===== src/rtl/nand_reduce_pkg.sv =====
// Shared mode encodings and mode-decode helpers for the reduction pipeline.
package nand_reduce_pkg;

    localparam logic [1:0] MODE_NAND = 2'b00;
    localparam logic [1:0] MODE_AND  = 2'b01;
    localparam logic [1:0] MODE_NOR  = 2'b10;
    localparam logic [1:0] MODE_OR   = 2'b11;

    // OR-type modes reduce with OR; AND-type modes reduce with AND.
    function automatic logic is_or_type(input logic [1:0] mode);
        return mode[1];
    endfunction

    // NAND and NOR invert the raw reduction.
    function automatic logic invert(input logic [1:0] mode);
        return ~mode[0];
    endfunction

endpackage


===== src/rtl/nand_reduce_slice.sv =====
// One elastic register slice: holds {valid, data}.
// It loads whenever it is empty or its downstream neighbour is taking its beat.
module nand_reduce_slice #(
    parameter int WIDTH = 8
) (
    input  logic             CLK,
    input  logic             RST_N,
    input  logic             up_valid,
    input  logic [WIDTH-1:0] up_data,
    output logic             up_ready,
    output logic             valid,
    output logic [WIDTH-1:0] data,
    input  logic             down_ready
);

    logic             valid_reg;
    logic [WIDTH-1:0] data_reg;
    logic             load;

    assign load     = !valid_reg || down_ready;
    assign up_ready = load;
    assign valid    = valid_reg;
    assign data     = data_reg;

    // Slice register: data only changes when a real beat is captured, so a
    // bubble passing through does not disturb the held value.
    always_ff @(posedge CLK or negedge RST_N) begin
        if (!RST_N) begin
            valid_reg <= 1'b0;
            data_reg  <= '0;
        end else if (load) begin
            valid_reg <= up_valid;
            if (up_valid) begin
                data_reg <= up_data;
            end
        end
    end

endmodule


===== src/rtl/nand_reduce_pipe.sv =====
// Masked N-input bitwise NAND/AND/NOR/OR reduction followed by a chain of
// elastic register slices. Ready ripples combinationally from out_ready back
// to in_ready, so a full pipeline can accept and drain in the same cycle.
module nand_reduce_pipe
    import nand_reduce_pkg::*;
#(
    parameter int WIDTH  = 8,
    parameter int NIN    = 3,
    parameter int STAGES = 2
) (
    input  logic                 CLK,
    input  logic                 RST_N,
    input  logic [NIN*WIDTH-1:0] in_data,
    input  logic [NIN-1:0]       in_mask,
    input  logic [1:0]           in_mode,
    input  logic                 in_valid,
    output logic                 in_ready,
    output logic [WIDTH-1:0]     out_data,
    output logic                 out_valid,
    input  logic                 out_ready,
    output logic                 busy
);

    logic             or_type;
    logic [WIDTH-1:0] chan_term [NIN];
    logic [WIDTH-1:0] reduced;
    logic [WIDTH-1:0] result;
    logic [STAGES-1:0] valid_vec;

    assign or_type = is_or_type(in_mode);

    // A masked channel is replaced by the identity of the reduction operator
    // (all ones for AND, all zeros for OR) so it cannot affect the result.
    genvar gi;
    generate
        for (gi = 0; gi < NIN; gi++) begin : g_chan
            assign chan_term[gi] = in_mask[gi] ? in_data[gi*WIDTH +: WIDTH]
                                               : {WIDTH{~or_type}};
        end
    endgenerate

    // Reduce all channel terms, then apply the optional output inversion.
    always_comb begin
        reduced = {WIDTH{~or_type}};
        for (int k = 0; k < NIN; k++) begin
            reduced = or_type ? (reduced | chan_term[k]) : (reduced & chan_term[k]);
        end
        result = invert(in_mode) ? ~reduced : reduced;
    end

    // Slice chain: each slice's upstream is its predecessor, its downstream
    // ready is its successor's load (or out_ready for the last one).
    generate
        for (gi = 0; gi < STAGES; gi++) begin : g_stage
            logic             up_valid;
            logic [WIDTH-1:0] up_data;
            logic             up_ready;
            logic             down_ready;
            logic             valid;
            logic [WIDTH-1:0] data;

            if (gi == 0) begin : g_first
                assign up_valid = in_valid;
                assign up_data  = result;
            end else begin : g_mid
                assign up_valid = g_stage[gi-1].valid;
                assign up_data  = g_stage[gi-1].data;
            end

            if (gi == STAGES - 1) begin : g_last
                assign down_ready = out_ready;
            end else begin : g_inner
                assign down_ready = g_stage[gi+1].up_ready;
            end

            nand_reduce_slice #(
                .WIDTH(WIDTH)
            ) u_slice (
                .CLK       (CLK),
                .RST_N     (RST_N),
                .up_valid  (up_valid),
                .up_data   (up_data),
                .up_ready  (up_ready),
                .valid     (valid),
                .data      (data),
                .down_ready(down_ready)
            );

            assign valid_vec[gi] = valid;
        end
    endgenerate

    assign in_ready  = g_stage[0].up_ready;
    assign out_valid = g_stage[STAGES-1].valid;
    assign out_data  = g_stage[STAGES-1].data;
    assign busy      = |valid_vec;

endmodule

===== config.mk =====
export PLATFORM = ihp-sg13g2
export DESIGN_NAME = nand_reduce_pipe
export DESIGN_NICKNAME = d
export VERILOG_FILES = /design/src/rtl/nand_reduce_pkg.sv /design/src/rtl/nand_reduce_slice.sv /design/src/rtl/nand_reduce_pipe.sv
export SDC_FILE = /design/constraint.sdc
export NUM_CORES = 1
export LEC_CHECK = 0
export BUFFER_PORTS_ARGS = -buffer_cell sg13g2_buf_2
export CAP_MARGIN = 20
export CORE_MARGIN = 24
export CORE_UTILIZATION = 56
export DETAILED_ROUTE_END_ITERATION = 16
export GPL_TIMING_DRIVEN = 0
export PLACE_DENSITY = 0.87
export SLEW_MARGIN = 40
export SYNTH_ARGS = -nofsm -noshare
export SYNTH_HDL_FRONTEND = slang
export SYNTH_SLANG_ARGS = --single-unit

===== constraint.sdc =====
create_clock -name CLK -period 1.8 [get_ports CLK]
set_clock_uncertainty 0.05 [all_clocks]
set_input_delay 0.09 -clock CLK [delete_from_list [all_inputs] [get_ports CLK]]
set_output_delay 0.09 -clock CLK [all_outputs]
set_load 0.1 [all_outputs]

-- Word level (Yosys, flattened, before mapping)
Cells that the tools add are included.
Widths: inputs -> output; s select.
- flip-flop bits (word level): 18
- input port bits: 33
- output and inout port bits: 11
- logic and storage cells: 26
- mux-type cells: 7
- bitwise logic cells: 8
- reduce and logical (&&, ||, !) cells: 7
- operators with widths (kind ; count):
    $mux 8 ; 7
    $and 8x8->8 ; 3
    $or 8x8->8 ; 3
    $not 8->8 ; 1
    $reduce_and 2->1 ; 2
    $logic_not 1->1 ; 2
    $logic_or 1x1->1 ; 2
    $reduce_or 2->1 ; 1
    $not 1->1 ; 1

-- Depth between registers and ports, before layout
Gate-level depths: netlist (run 1).
- word-level depth: 10
- depth in mapped cells: 6
- gate-level depth less buffers: 4

-- Cells and area by module
From an unflattened synthesis (run 1), not the netlist that was laid out.
- cells, all modules: 113
- area total of the unflattened synthesis: 2142.5 um2
- by module, submodules not included (module ; times used ; cells an instance ; area an instance (um2) ; sequential area each (um2)):
    nand_reduce_slice ; 2 ; 20 ; 620.5 ; 440.9
    nand_reduce_pipe ; 1 ; 73 ; 901.5 ; 0.0

-- Worst setup path before layout (run 1)
Ideal clock, no wire load.
- path kind: reg2reg
- start point: reg g_stage[1].u_slice.valid_reg
- end point: reg g_stage[0].u_slice.data_reg[0]
- setup time: 118 ps
- arrival time: 1133 ps
- data required time: 1632 ps
- slack: 500 ps
- cell stages (with the launch flop): 6
- path buffers: 1
- clock period less this slack: 1300 ps
- cell sequence: dfrbpq_1 > nand3b_1 > buf_4 > a21o_1 > nand2_1 > mux2_1
- cells in the longest elaborated chain, start to end: 4
- RTL lines (what ; line ; RTL):
    from (decl) ; nand_reduce_slice.sv:16 ; logic valid_reg;
    from (signal assigned) ; nand_reduce_slice.sv:32 ; valid_reg <= up_valid;
    $logic_not 1->1 ; nand_reduce_slice.sv:20 ; assign load = !valid_reg || down_ready;
    $logic_or 1x1->1 (2 in series) ; nand_reduce_slice.sv:20 ;
    via in_ready ; nand_reduce_pipe.sv:17 ; output logic in_ready,
    $reduce_and 2->1 (no line) ; -- ;
    to (signal assigned) ; nand_reduce_slice.sv:34 ; data_reg <= up_data;
    to (decl) ; nand_reduce_slice.sv:17 ; logic [WIDTH-1:0] data_reg;
The timed path passes the listed nets, and every way through them passes these cells.
A chain may end at the register's enable or synchronous reset.

-- Worst setup path in the final report (run 1)
- start point: reg g_stage[0].u_slice.valid_reg
- end point: out in_ready
- cells in the longest elaborated chain, start to end: 2
- RTL lines (what ; line):
    from (decl) ; nand_reduce_slice.sv:16
    from (signal assigned) ; nand_reduce_slice.sv:32
    $logic_not 1->1 ; nand_reduce_slice.sv:20
    $logic_or 1x1->1 ; nand_reduce_slice.sv:20
    to (decl) ; nand_reduce_pipe.sv:17
No other way between the ends.

==> results of run 1 <==
## how the worst max path moves through the flow
stage                        startpoint                         end  slack, ns  cells past startpoint
2_1_floorplan  g_stage[1].u_slice.valid  g_stage[0].u_slice.data[0]       0.50                      5
3_3_place_gp   g_stage[0].u_slice.valid  g_stage[0].u_slice.data[4]       0.91                      5
3_5_place_dp   g_stage[0].u_slice.valid  g_stage[0].u_slice.data[1]       0.72                      6
4_1_cts        g_stage[0].u_slice.valid                    in_ready       0.60                      4
5_1_grt        g_stage[0].u_slice.valid                    in_ready       0.51                      4
6_report       g_stage[0].u_slice.valid                    in_ready       0.61                      4
## final cells by class
cell class	instances	share of cell area (%)
Inverter	8	1.61
Multi-Input combinational cell	113	41.0
Clock inverter	2	0.402
Timing Repair Buffer	50	16.1
Sequential cell	18	32.6
Clock buffer	5	1.68
Buffer	11	6.64
## synthesized netlist by cell type (all sizes together)
library cell  instances  share of area (%)
mux2                  8                6.6
or2                   1               0.41
dfrbpq               18                 40
a21oi                24                9.8
nand3b                2                1.1
nand2                25                8.4
o21ai                 8                3.3
buf                  11                8.1
inv                   8                2.0
nor2                  1               0.49
nand3                 1               0.41
a21o                  8                4.6
a22oi                 8                3.9
nand2b               27                 11
## critical path, stage by stage (launching register included)
cell,delay (ns)
dfrbpq_1,0.23
nand3b_1,0.16
buf_4,0.12
buf_1,0.14
buf_2,0.23
## metal layers
metal	vias to the layer above	wire length (um)
Metal1	632	-
Metal2	499	2570
Metal3	31	2040
Metal4	0	142
Metal5	-	0
## power by group
| group | total (mW) | switching (mW) | internal [mW] |
|---|---|---|---|
| sequential | 0.675 | 0.0229 | 0.652 |
| clock | 0.141 | 0.0822 | 0.0584 |
| combinational | 0.432 | 0.292 | 0.141 |
| total | 1.25 | 0.397 | 0.851 |
## metrics by stage
step                utilization (%)  instances
finish                         76.5        207
global route                   76.5        207
CTS                            76.5        207
detailed placement             74.9        200
global placement               72.8        190
floorplan                         -        150
## cells by family (layout without fill, tap and decap cells)
family / count (synthesis) / count (layout) / synth area share (%)
and+or+nand+nor: 57 / 57 / 21.9
AOI/OAI and AO/OA: 48 / 48 / 21.6
buffers and inverters: 19 / 76 / 10.1
DFF: 18 / 18 / 39.8
muxes: 8 / 8 / 6.56
==> impl_metrics.tcl, run 1 <==
set metrics [dict create \
    globalRoutemetal4Util_pct 0 \
    largest_reg_flops 16 \
    antenna_found_initial 0 \
    avgViaCountPerCell 5.61 \
    ctsHoldBuffers 0 \
    drv_slew 0 \
    final_area_mm2 0.00271 \
    whs_ns 0.109 \
    cts_setup_buffers 0 \
    max_freq_mhz 841 \
    status "finished, final reports clean" \
    post_cts_resized 0 \
    wirelength_mm 4.76 \
    ys_seq_area_share_pct 39.8 \
    die_h_um 111 \
    clock_tree.buffer_depth 2 \
    synth_area_mm2 0.00221 \
    die_x_um 111 \
    tightest_slew_ns 0.220 \
    clkSinkCount 18 \
    final_cell_mix "48 x buf_2, 27 x nand2b_1, 24 x a21oi_1, 24 x nand2_1, 18 x dfrbpq_1" \
    metal3_usage_pct 8.12 \
    port_buffers 40 \
    post-route-period-util_pct 66.1 \
    multi_input_area_mm2 0.00111 \
    grtUsageTotal_pct 5.47 \
    relSlewSlack_pct 91.2 \
    min_to "g_stage[1].u_slice.valid" \
    power.leakage_nw 70.7 \
    grt_pass1_vias 1224 \
    fin_ws_ns 0.611 \
    clock-root-buffer "buf_2" \
    hp-class "in -> reg" \
    drc 0 \
    initial_core_util_pct 62.6 \
    seqCellArea_um2 882 \
    drt_iter0_markers 87 \
    final-setup-viol-count 0 \
    peakVddDrop_v 0.00215 \
    top_usage_layer "Metal2" \
    taps 0 \
    ios 44 \
    rsz0062_at_grt "no" \
    cts.clk_slew.worst_paths_ns 0.05 \
    overflow 0 \
    worstHoldStart "out_ready" \
    drv_fanout 0 \
    drive_gt1_share_pct 28.0 \
    nNetsFinal 240 \
    htreeDepth 2 \
    grt_pass1_wl_mm 7.42 \
    synth_cell_types 17 \
    power.density_mw_per_mm2 461 \
    drtAntennaViolNets 0 \
    p_total_mw 1.25 \
    post_drt_wl_per_cell_um 23.0 \
    cp_data_arrival_time_ns 1.05 \
    hold_viol_final 0 \
    mostFrequentLayoutCell "buf_2" \
    r2r-end "g_stage[0].u_slice.data[6]" \
    dpl.hpwl_mm 4.10 \
    setup_tns_ns 0 \
    synth-seq-cells 18 \
    gr-usage-metal2_pct 14.5 \
    min_path_cells 3 \
    clk_latency_ns 0.18 \
    placed_cell_area_mm2 0.00265 \
    fill_cells 166 \
    syn-num-nets 183 \
    dp_slack_ns 0.723 \
    end_kind "output port" \
    cts_buffers 5 \
    dieArea_mm2 0.0123 \
    yosysWarnings 1 \
    antennaDiodeCount 0 \
    grt_start_max_net_pins 9 \
    layout_min_cycle_time_ns 1.19 \
    cp-start-kind "register" \
    vias 1162 \
    synthCells 150 \
    finalWeightedCongestion 0.543 \
    crit-reg2reg-launch "g_stage[0].u_slice.valid" \
    core-area_mm2 0.00354 \
    r2r_slack_ns 0.70 \
    area_growth_pct 22.2 \
    cp_max_fo 8 \
    dr.pass1.iters 5 \
    critPathKind "reg -> out" \
    critPathRequiredTime_ns 1.66 \
    r2r_cells 6 \
    num_rows 15 \
    cts_tree "done" \
    drv_cap 0 \
    syn_avg_cell_area_um2 14.8 \
]
(Power assumes the default switching activity.)
==> run 2, diff against run 1 <==
- CORE_UTILIZATION: 56 -> 52
- PLACE_DENSITY: 0.87 -> 0.81
- clock period: 1.8 -> 1.1 ns (I/O delays scaled with it)
==> run 2 against run 1 <==
Effect of this change: setup slack got worse by 0.54 ns; critical endpoint is now g_stage[0].u_slice.data[7]; sequential power increased by 63%; power increased by 65%; sequential share of layout area decreased by 0.72 points; sequential cell count unchanged; non-clock buffer count increased by 4; combinational power increased by 67%; core utilization decreased by 5.6 points; clock power increased by 62%.
==> impl_metrics.tcl, run 2 (synthesized netlist as in run 1, its figures left out) <==
set metrics [dict create \
    overflow 0 \
    ios 44 \
    num_rows 16 \
    r2r_slack_ns 0.07 \
    cp_data_arrival_time_ns 1.05 \
    dr.pass1.iters 4 \
    drv_fanout 0 \
    core-area_mm2 0.00392 \
    cp_top_family "buffers and inverters" \
    dpl.hpwl_mm 3.92 \
    whs_ns 0.0471 \
    final_cell_mix "47 x buf_2, 27 x nand2b_1, 24 x a21oi_1, 24 x nand2_1, 16 x dfrbpq_1" \
    crit-reg2reg-launch "g_stage[0].u_slice.valid" \
    taps 0 \
    die_h_um 113 \
    cpMaxStageDelayCell "dfrbpq_2" \
    drt_iter0_markers 107 \
    peakVddDrop_v 0.00528 \
    drv_cap 0 \
    cts_tree "done" \
    critPathKind "reg -> reg" \
    end_kind "register" \
    r2r-end "g_stage[0].u_slice.data[7]" \
    critPathRequiredTime_ns 1.12 \
    wirelength_mm 4.65 \
    drv_slew 0 \
    cp_num_buf_inv 3 \
    clk_latency_ns 0.19 \
    dieArea_mm2 0.0128 \
    finalWeightedCongestion 0.546 \
    cp_max_fo 8 \
    vias 1173 \
    cpPeakStageDelay_ns 0.21 \
    avgViaCountPerCell 5.56 \
    clkSinkCount 18 \
    hold_viol_final 0 \
    max_freq_mhz 972 \
    post_drt_wl_per_cell_um 22.0 \
    r2r_cells 7 \
    relSlewSlack_pct 91.2 \
    antennaDiodeCount 0 \
    power.density_mw_per_mm2 739 \
    initial_core_util_pct 56.5 \
    path_cells "nand3b_1, buf_1, buf_1, nand3b_1, buf_4, nand2_1, mux2_1" \
    min_path_cells 3 \
    nNetsFinal 244 \
    area_growth_pct 25.5 \
    cts_buffers 5 \
    fill_cells 213 \
    clock-root-buffer "buf_2" \
    die_x_um 113 \
    antenna_found_initial 0 \
    port_buffers 40 \
    drc 0 \
    tightest_slew_ns 0.222 \
    grtUsageTotal_pct 5.43 \
    mostFrequentLayoutCell "buf_2" \
    final-setup-viol-count 0 \
    drtAntennaViolNets 0 \
    power.leakage_nw 87.2 \
    status "finished, final reports clean" \
    hp-class "in -> reg" \
    post-route-period-util_pct 93.6 \
    layout_min_cycle_time_ns 1.03 \
    largest_reg_flops 16 \
    grt_start_max_net_pins 9 \
    cts.clk_slew.worst_paths_ns 0.06 \
    worstHoldStart "out_ready" \
    rsz0062_at_grt "yes" \
    htreeDepth 2 \
    setup_tns_ns 0 \
    drive_gt1_share_pct 28.9 \
    clock_tree.buffer_depth 2 \
    min_to "g_stage[1].u_slice.valid" \
    grt_pass1_wl_mm 7.43 \
    grt_pass1_vias 1256 \
    cp-start-kind "register" \
]
-- run 2: timing repair --
item	4_1_cts	5_1_grt
hold buffers	0	1
endpoints found under the setup margin	7	9
gates resized for setup	3	2
setup buffers	2	2
pin swaps	1	1
hold endpoints to repair	0	2
-- run 2: how the worst max path moves through the flow --
stage,startpoint,to,slack [ns],cells past startpoint
floorplan,g_stage[1].u_slice.valid,g_stage[0].u_slice.data[0],0.004,5
CTS,g_stage[0].u_slice.valid,g_stage[0].u_slice.data[7],0.03,7
finish,g_stage[0].u_slice.valid,g_stage[0].u_slice.data[7],0.07,7
global route,g_stage[1].u_slice.valid,g_stage[0].u_slice.data[1],-0.01,7
global placement,g_stage[0].u_slice.valid,g_stage[0].u_slice.data[5],0.18,5
detailed placement,g_stage[0].u_slice.valid,g_stage[0].u_slice.data[1],0.00002,6
-- run 2: power breakdown --
part,switching (mW),internal (mW)
clock network,0.133,0.0955
registers,0.0349,1.07
logic,0.478,0.242
-- run 2: worst register-to-register path, stage delays in order, from the launching register on --
cell and delay, ns:
dfrbpq_2 0.21, nand3b_1 0.14, buf_1 0.10, buf_1 0.07
nand3b_1 0.05, buf_4 0.11, nand2_1 0.05, mux2_1 0.12
-- run 2: cell type report --
cell class                 instances  area [um2]  area share, %
clock inverter                     2        10.9          0.392
clock buffer                       5        45.4           1.63
buffer                            11         194           6.99
sequential                        18         885           31.9
multi-input combinational        113        1110           39.9
inverter                           8        43.5           1.57
timing repair buffer              54         490           17.6
-- run 2: layer usage --
layer | wire, um | GRT usage (%)
Metal5 | 0 | 0
Metal4 | 201 | 0.378
Metal3 | 2050 | 8.62
Metal2 | 2390 | 13.3
-- run 2: metrics by stage --
stage | instance area [um2] | worst slack, ns | utilization (%) | cells | power, mW
2_1_floorplan | 2220 | 0.00424 | - | 150 | 1.65
3_3_place_gp | 2590 | 0.177 | 66.0 | 190 | 1.80
3_5_place_dp | 2650 | 0.0000214 | 67.7 | 199 | 1.83
4_1_cts | 2740 | 0.0310 | 69.9 | 208 | 2.06
5_1_grt | 2780 | -0.0120 | 70.9 | 211 | 2.16
6_report | 2780 | 0.0709 | 70.9 | 211 | 2.05
==> run 3, diff against run 2 <==
- ABC_AREA: unset -> 1
- CORE_UTILIZATION: 52 -> 53
- PLACE_DENSITY: 0.81 -> 0.82
==> run 3 against run 2 <==
Effect of this change: power shrank 0.96%; sequential power is essentially flat; first-iteration DRC count shrank 22%; combinational power shrank 2.9%; core utilization grew 0.41 points; via count grew 8.0%; critical path type unchanged; largest power group unchanged.
==> impl_metrics.tcl, run 3 <==
set metrics [dict create \
    max_freq_mhz 1020 \
    critPathKind "reg -> reg" \
    yosys-top-cells-count "54 x nand2_1, 20 x nand3_1, 18 x dfrbpq_1, 14 x nor2_1" \
    path_cells "nand2b_1, nor2_1, nor2_2, buf_2, inv_4, nand2_1, nand2_1" \
    avgViaCountPerCell 5.56 \
    dpl.hpwl_mm 4.44 \
    critPathRequiredTime_ns 1.12 \
    cts_buffers 5 \
    relSlewSlack_pct 91.3 \
    p_clk_share_pct 11.9 \
    synth.area.top_cells "dfrbpq_1 38%, nand2_1 17%, nand3_1 7.8%" \
    drive_gt1_share_pct 31.6 \
    setup_tns_ns 0 \
    rsz0062_at_grt "no" \
    die_h_um 114 \
    wl_metal3_mm 1.97 \
    cts_setup_buffers 0 \
    clk_latency_ns 0.18 \
    gr-usage-metal2_pct 15.3 \
    fin_ws_ns 0.120 \
    dp_slack_ns 0.0108 \
    final_cell_mix "54 x nand2_1, 47 x buf_2, 20 x nand3_1" \
    overflow 0 \
    syn-num-nets 203 \
    cpPeakStageDelay_ns 0.20 \
    synth_top_area_share_pct 37.8 \
    drv_fanout 0 \
    peakVddDrop_v 0.00915 \
    p_seq_share_pct 53.7 \
    post-route-period-util_pct 89.1 \
    cp_common_cell "nand2_1" \
    metal3_usage_pct 7.63 \
    metal2_length_mm 2.96 \
    antennaDiodeCount 0 \
    ios 44 \
    grtUsageTotal_pct 5.61 \
    yosysWarnings 1 \
    core-area_mm2 0.00401 \
    synth_cell_types 17 \
    hold_viol_final 0 \
    dieArea_mm2 0.0131 \
    whs_ns 0.0567 \
    initial_core_util_pct 58.2 \
    drt_iter0_markers 83 \
    synthCells 170 \
    vias 1267 \
    syn_avg_cell_area_um2 13.7 \
    drc 0 \
    power.leakage_nw 93.2 \
    drv_cap 0 \
    area_growth_pct 22.5 \
    finalWeightedCongestion 0.490 \
    cts_tree "done" \
    drv_slew 0 \
    clkSinkCount 18 \
    ys.flop_type "dfrbpq_1" \
    port_buffers 41 \
    end_kind "register" \
    synth_area_mm2 0.00233 \
    antenna_found_initial 0 \
    taps 0 \
    tightest_slew_ns 0.219 \
    p_sw_uw 678 \
    grt_pass1_wl_mm 8.05 \
    post_drt_wl_per_cell_um 22.8 \
    synth.most_common_cell "nand2_1" \
    clock_tree.buffer_depth 2 \
    dr.pass1.iters 4 \
    nNetsFinal 261 \
    status "finished, final reports clean" \
    layout_min_cycle_time_ns 0.980 \
    drtAntennaViolNets 0 \
    synth-seq-cells 18 \
    grt_start_max_net_pins 9 \
    p_sw_share_pct 33.3 \
    hp-class "in -> reg" \
    wirelength_mm 5.19 \
    final-setup-viol-count 0 \
    clock-root-buffer "buf_2" \
    mostFrequentLayoutCell "nand2_1" \
    combPwrFrac_pct 34.4 \
    die_x_um 114 \
    top_usage_layer "Metal2" \
    power.internal_mw 1.36 \
    htreeDepth 2 \
    grt_pass1_vias 1283 \
    cp_data_arrival_time_ns 1.00 \
    p_total_mw 2.03 \
    yosysTopAreaCell "dfrbpq_1" \
    ys_seq_area_share_pct 37.8 \
    wl_metal4_um 260 \
    cp-start-kind "register" \
    num_rows 16 \
    cp_max_fo 8 \
    power.density_mw_per_mm2 712 \
    largest_reg_flops 16 \
    cpMaxStageDelayCell "dfrbpq_2" \
    cts.clk_slew.worst_paths_ns 0.06 \
    globalRoutemetal4Util_pct 0.520 \
]
-- run 3: power by group through the flow --
stage	combinational, mW	clock (mW)	sequential [mW]
after global routing	0.743	0.272	1.10
final	0.699	0.241	1.09
after CTS	0.700	0.249	1.10
after floorplan	0.231	0	1.39
after global placement	0.675	0	1.10
after detailed placement	0.697	0	1.11
-- run 3: cell families (layout without fill, tap and decap cells) --
logic type,Yosys count,after routing,share of synthesized area [%]
buffers and inverters,19,77,11.1
flip-flops,18,18,37.8
multiplexers,8,8,6.23
AO/OA/AOI/OAI,20,20,8.25
AND/OR/NAND/NOR,105,105,36.6
-- run 3: critical path, delay by kind of cell, from the launching register on --
| family | cells | cell delay, ns |
|---|---|---|
| flip-flops | 1 | 0.20 |
| buffers and inverters | 2 | 0.20 |
| AND/OR/NAND/NOR | 5 | 0.42 |
-- run 3: routing by layer --
metal | part of all wire, % | vias up
Metal1 | - | 675
Metal2 | 57 | 553
Metal3 | 38 | 39
Metal4 | 5.0 | 0
Metal5 | 0 | -
-- run 3: cell type report --
| cell class | count | area [um2] |
|---|---|---|
| fill | 193 | 1150 |
| sequential | 18 | 884 |
| clock inverter | 2 | 10.9 |
| inverter | 14 | 109 |
| clock buffer | 5 | 45.4 |
| timing repair buffer | 51 | 464 |
| multi-input combinational | 133 | 1190 |
| buffer | 5 | 152 |
-- run 3: worst paths after layout --
| check | from | end | slack, ns | cells past startpoint |
|---|---|---|---|---|
| min in group asynchronous | RST_N | g_stage[1].u_slice.data[6] | 0.37 | 2 |
| max | g_stage[1].u_slice.valid | g_stage[0].u_slice.data[2] | 0.12 | 7 |
| min reg2reg | g_stage[0].u_slice.data[5] | g_stage[0].u_slice.data[5] | 0.25 | 2 |
| min | out_ready | g_stage[1].u_slice.valid | 0.06 | 3 |
| max reg2reg | g_stage[1].u_slice.valid | g_stage[0].u_slice.data[2] | 0.12 | 7 |
| max in group asynchronous | RST_N | g_stage[0].u_slice.data[3] | 0.34 | 3 |
-- run 3: per-stage QoR --
| stage | cell area (um2) | instances | util [%] |
|---|---|---|---|
| 6_report | 2860 | 228 | 71.3 |
| 5_1_grt | 2860 | 228 | 71.3 |
| 4_1_cts | 2820 | 226 | 70.4 |
| 3_5_place_dp | 2770 | 219 | 69.0 |
| 3_3_place_gp | 2710 | 211 | 67.6 |
| 2_1_floorplan | 2340 | 170 | - |
-- run 3: repair_timing --
item,CTS,global route
hold endpoints to repair,0,3
endpoints found under the setup margin,0,8
gates resized for setup,0,1
hold buffers,0,2
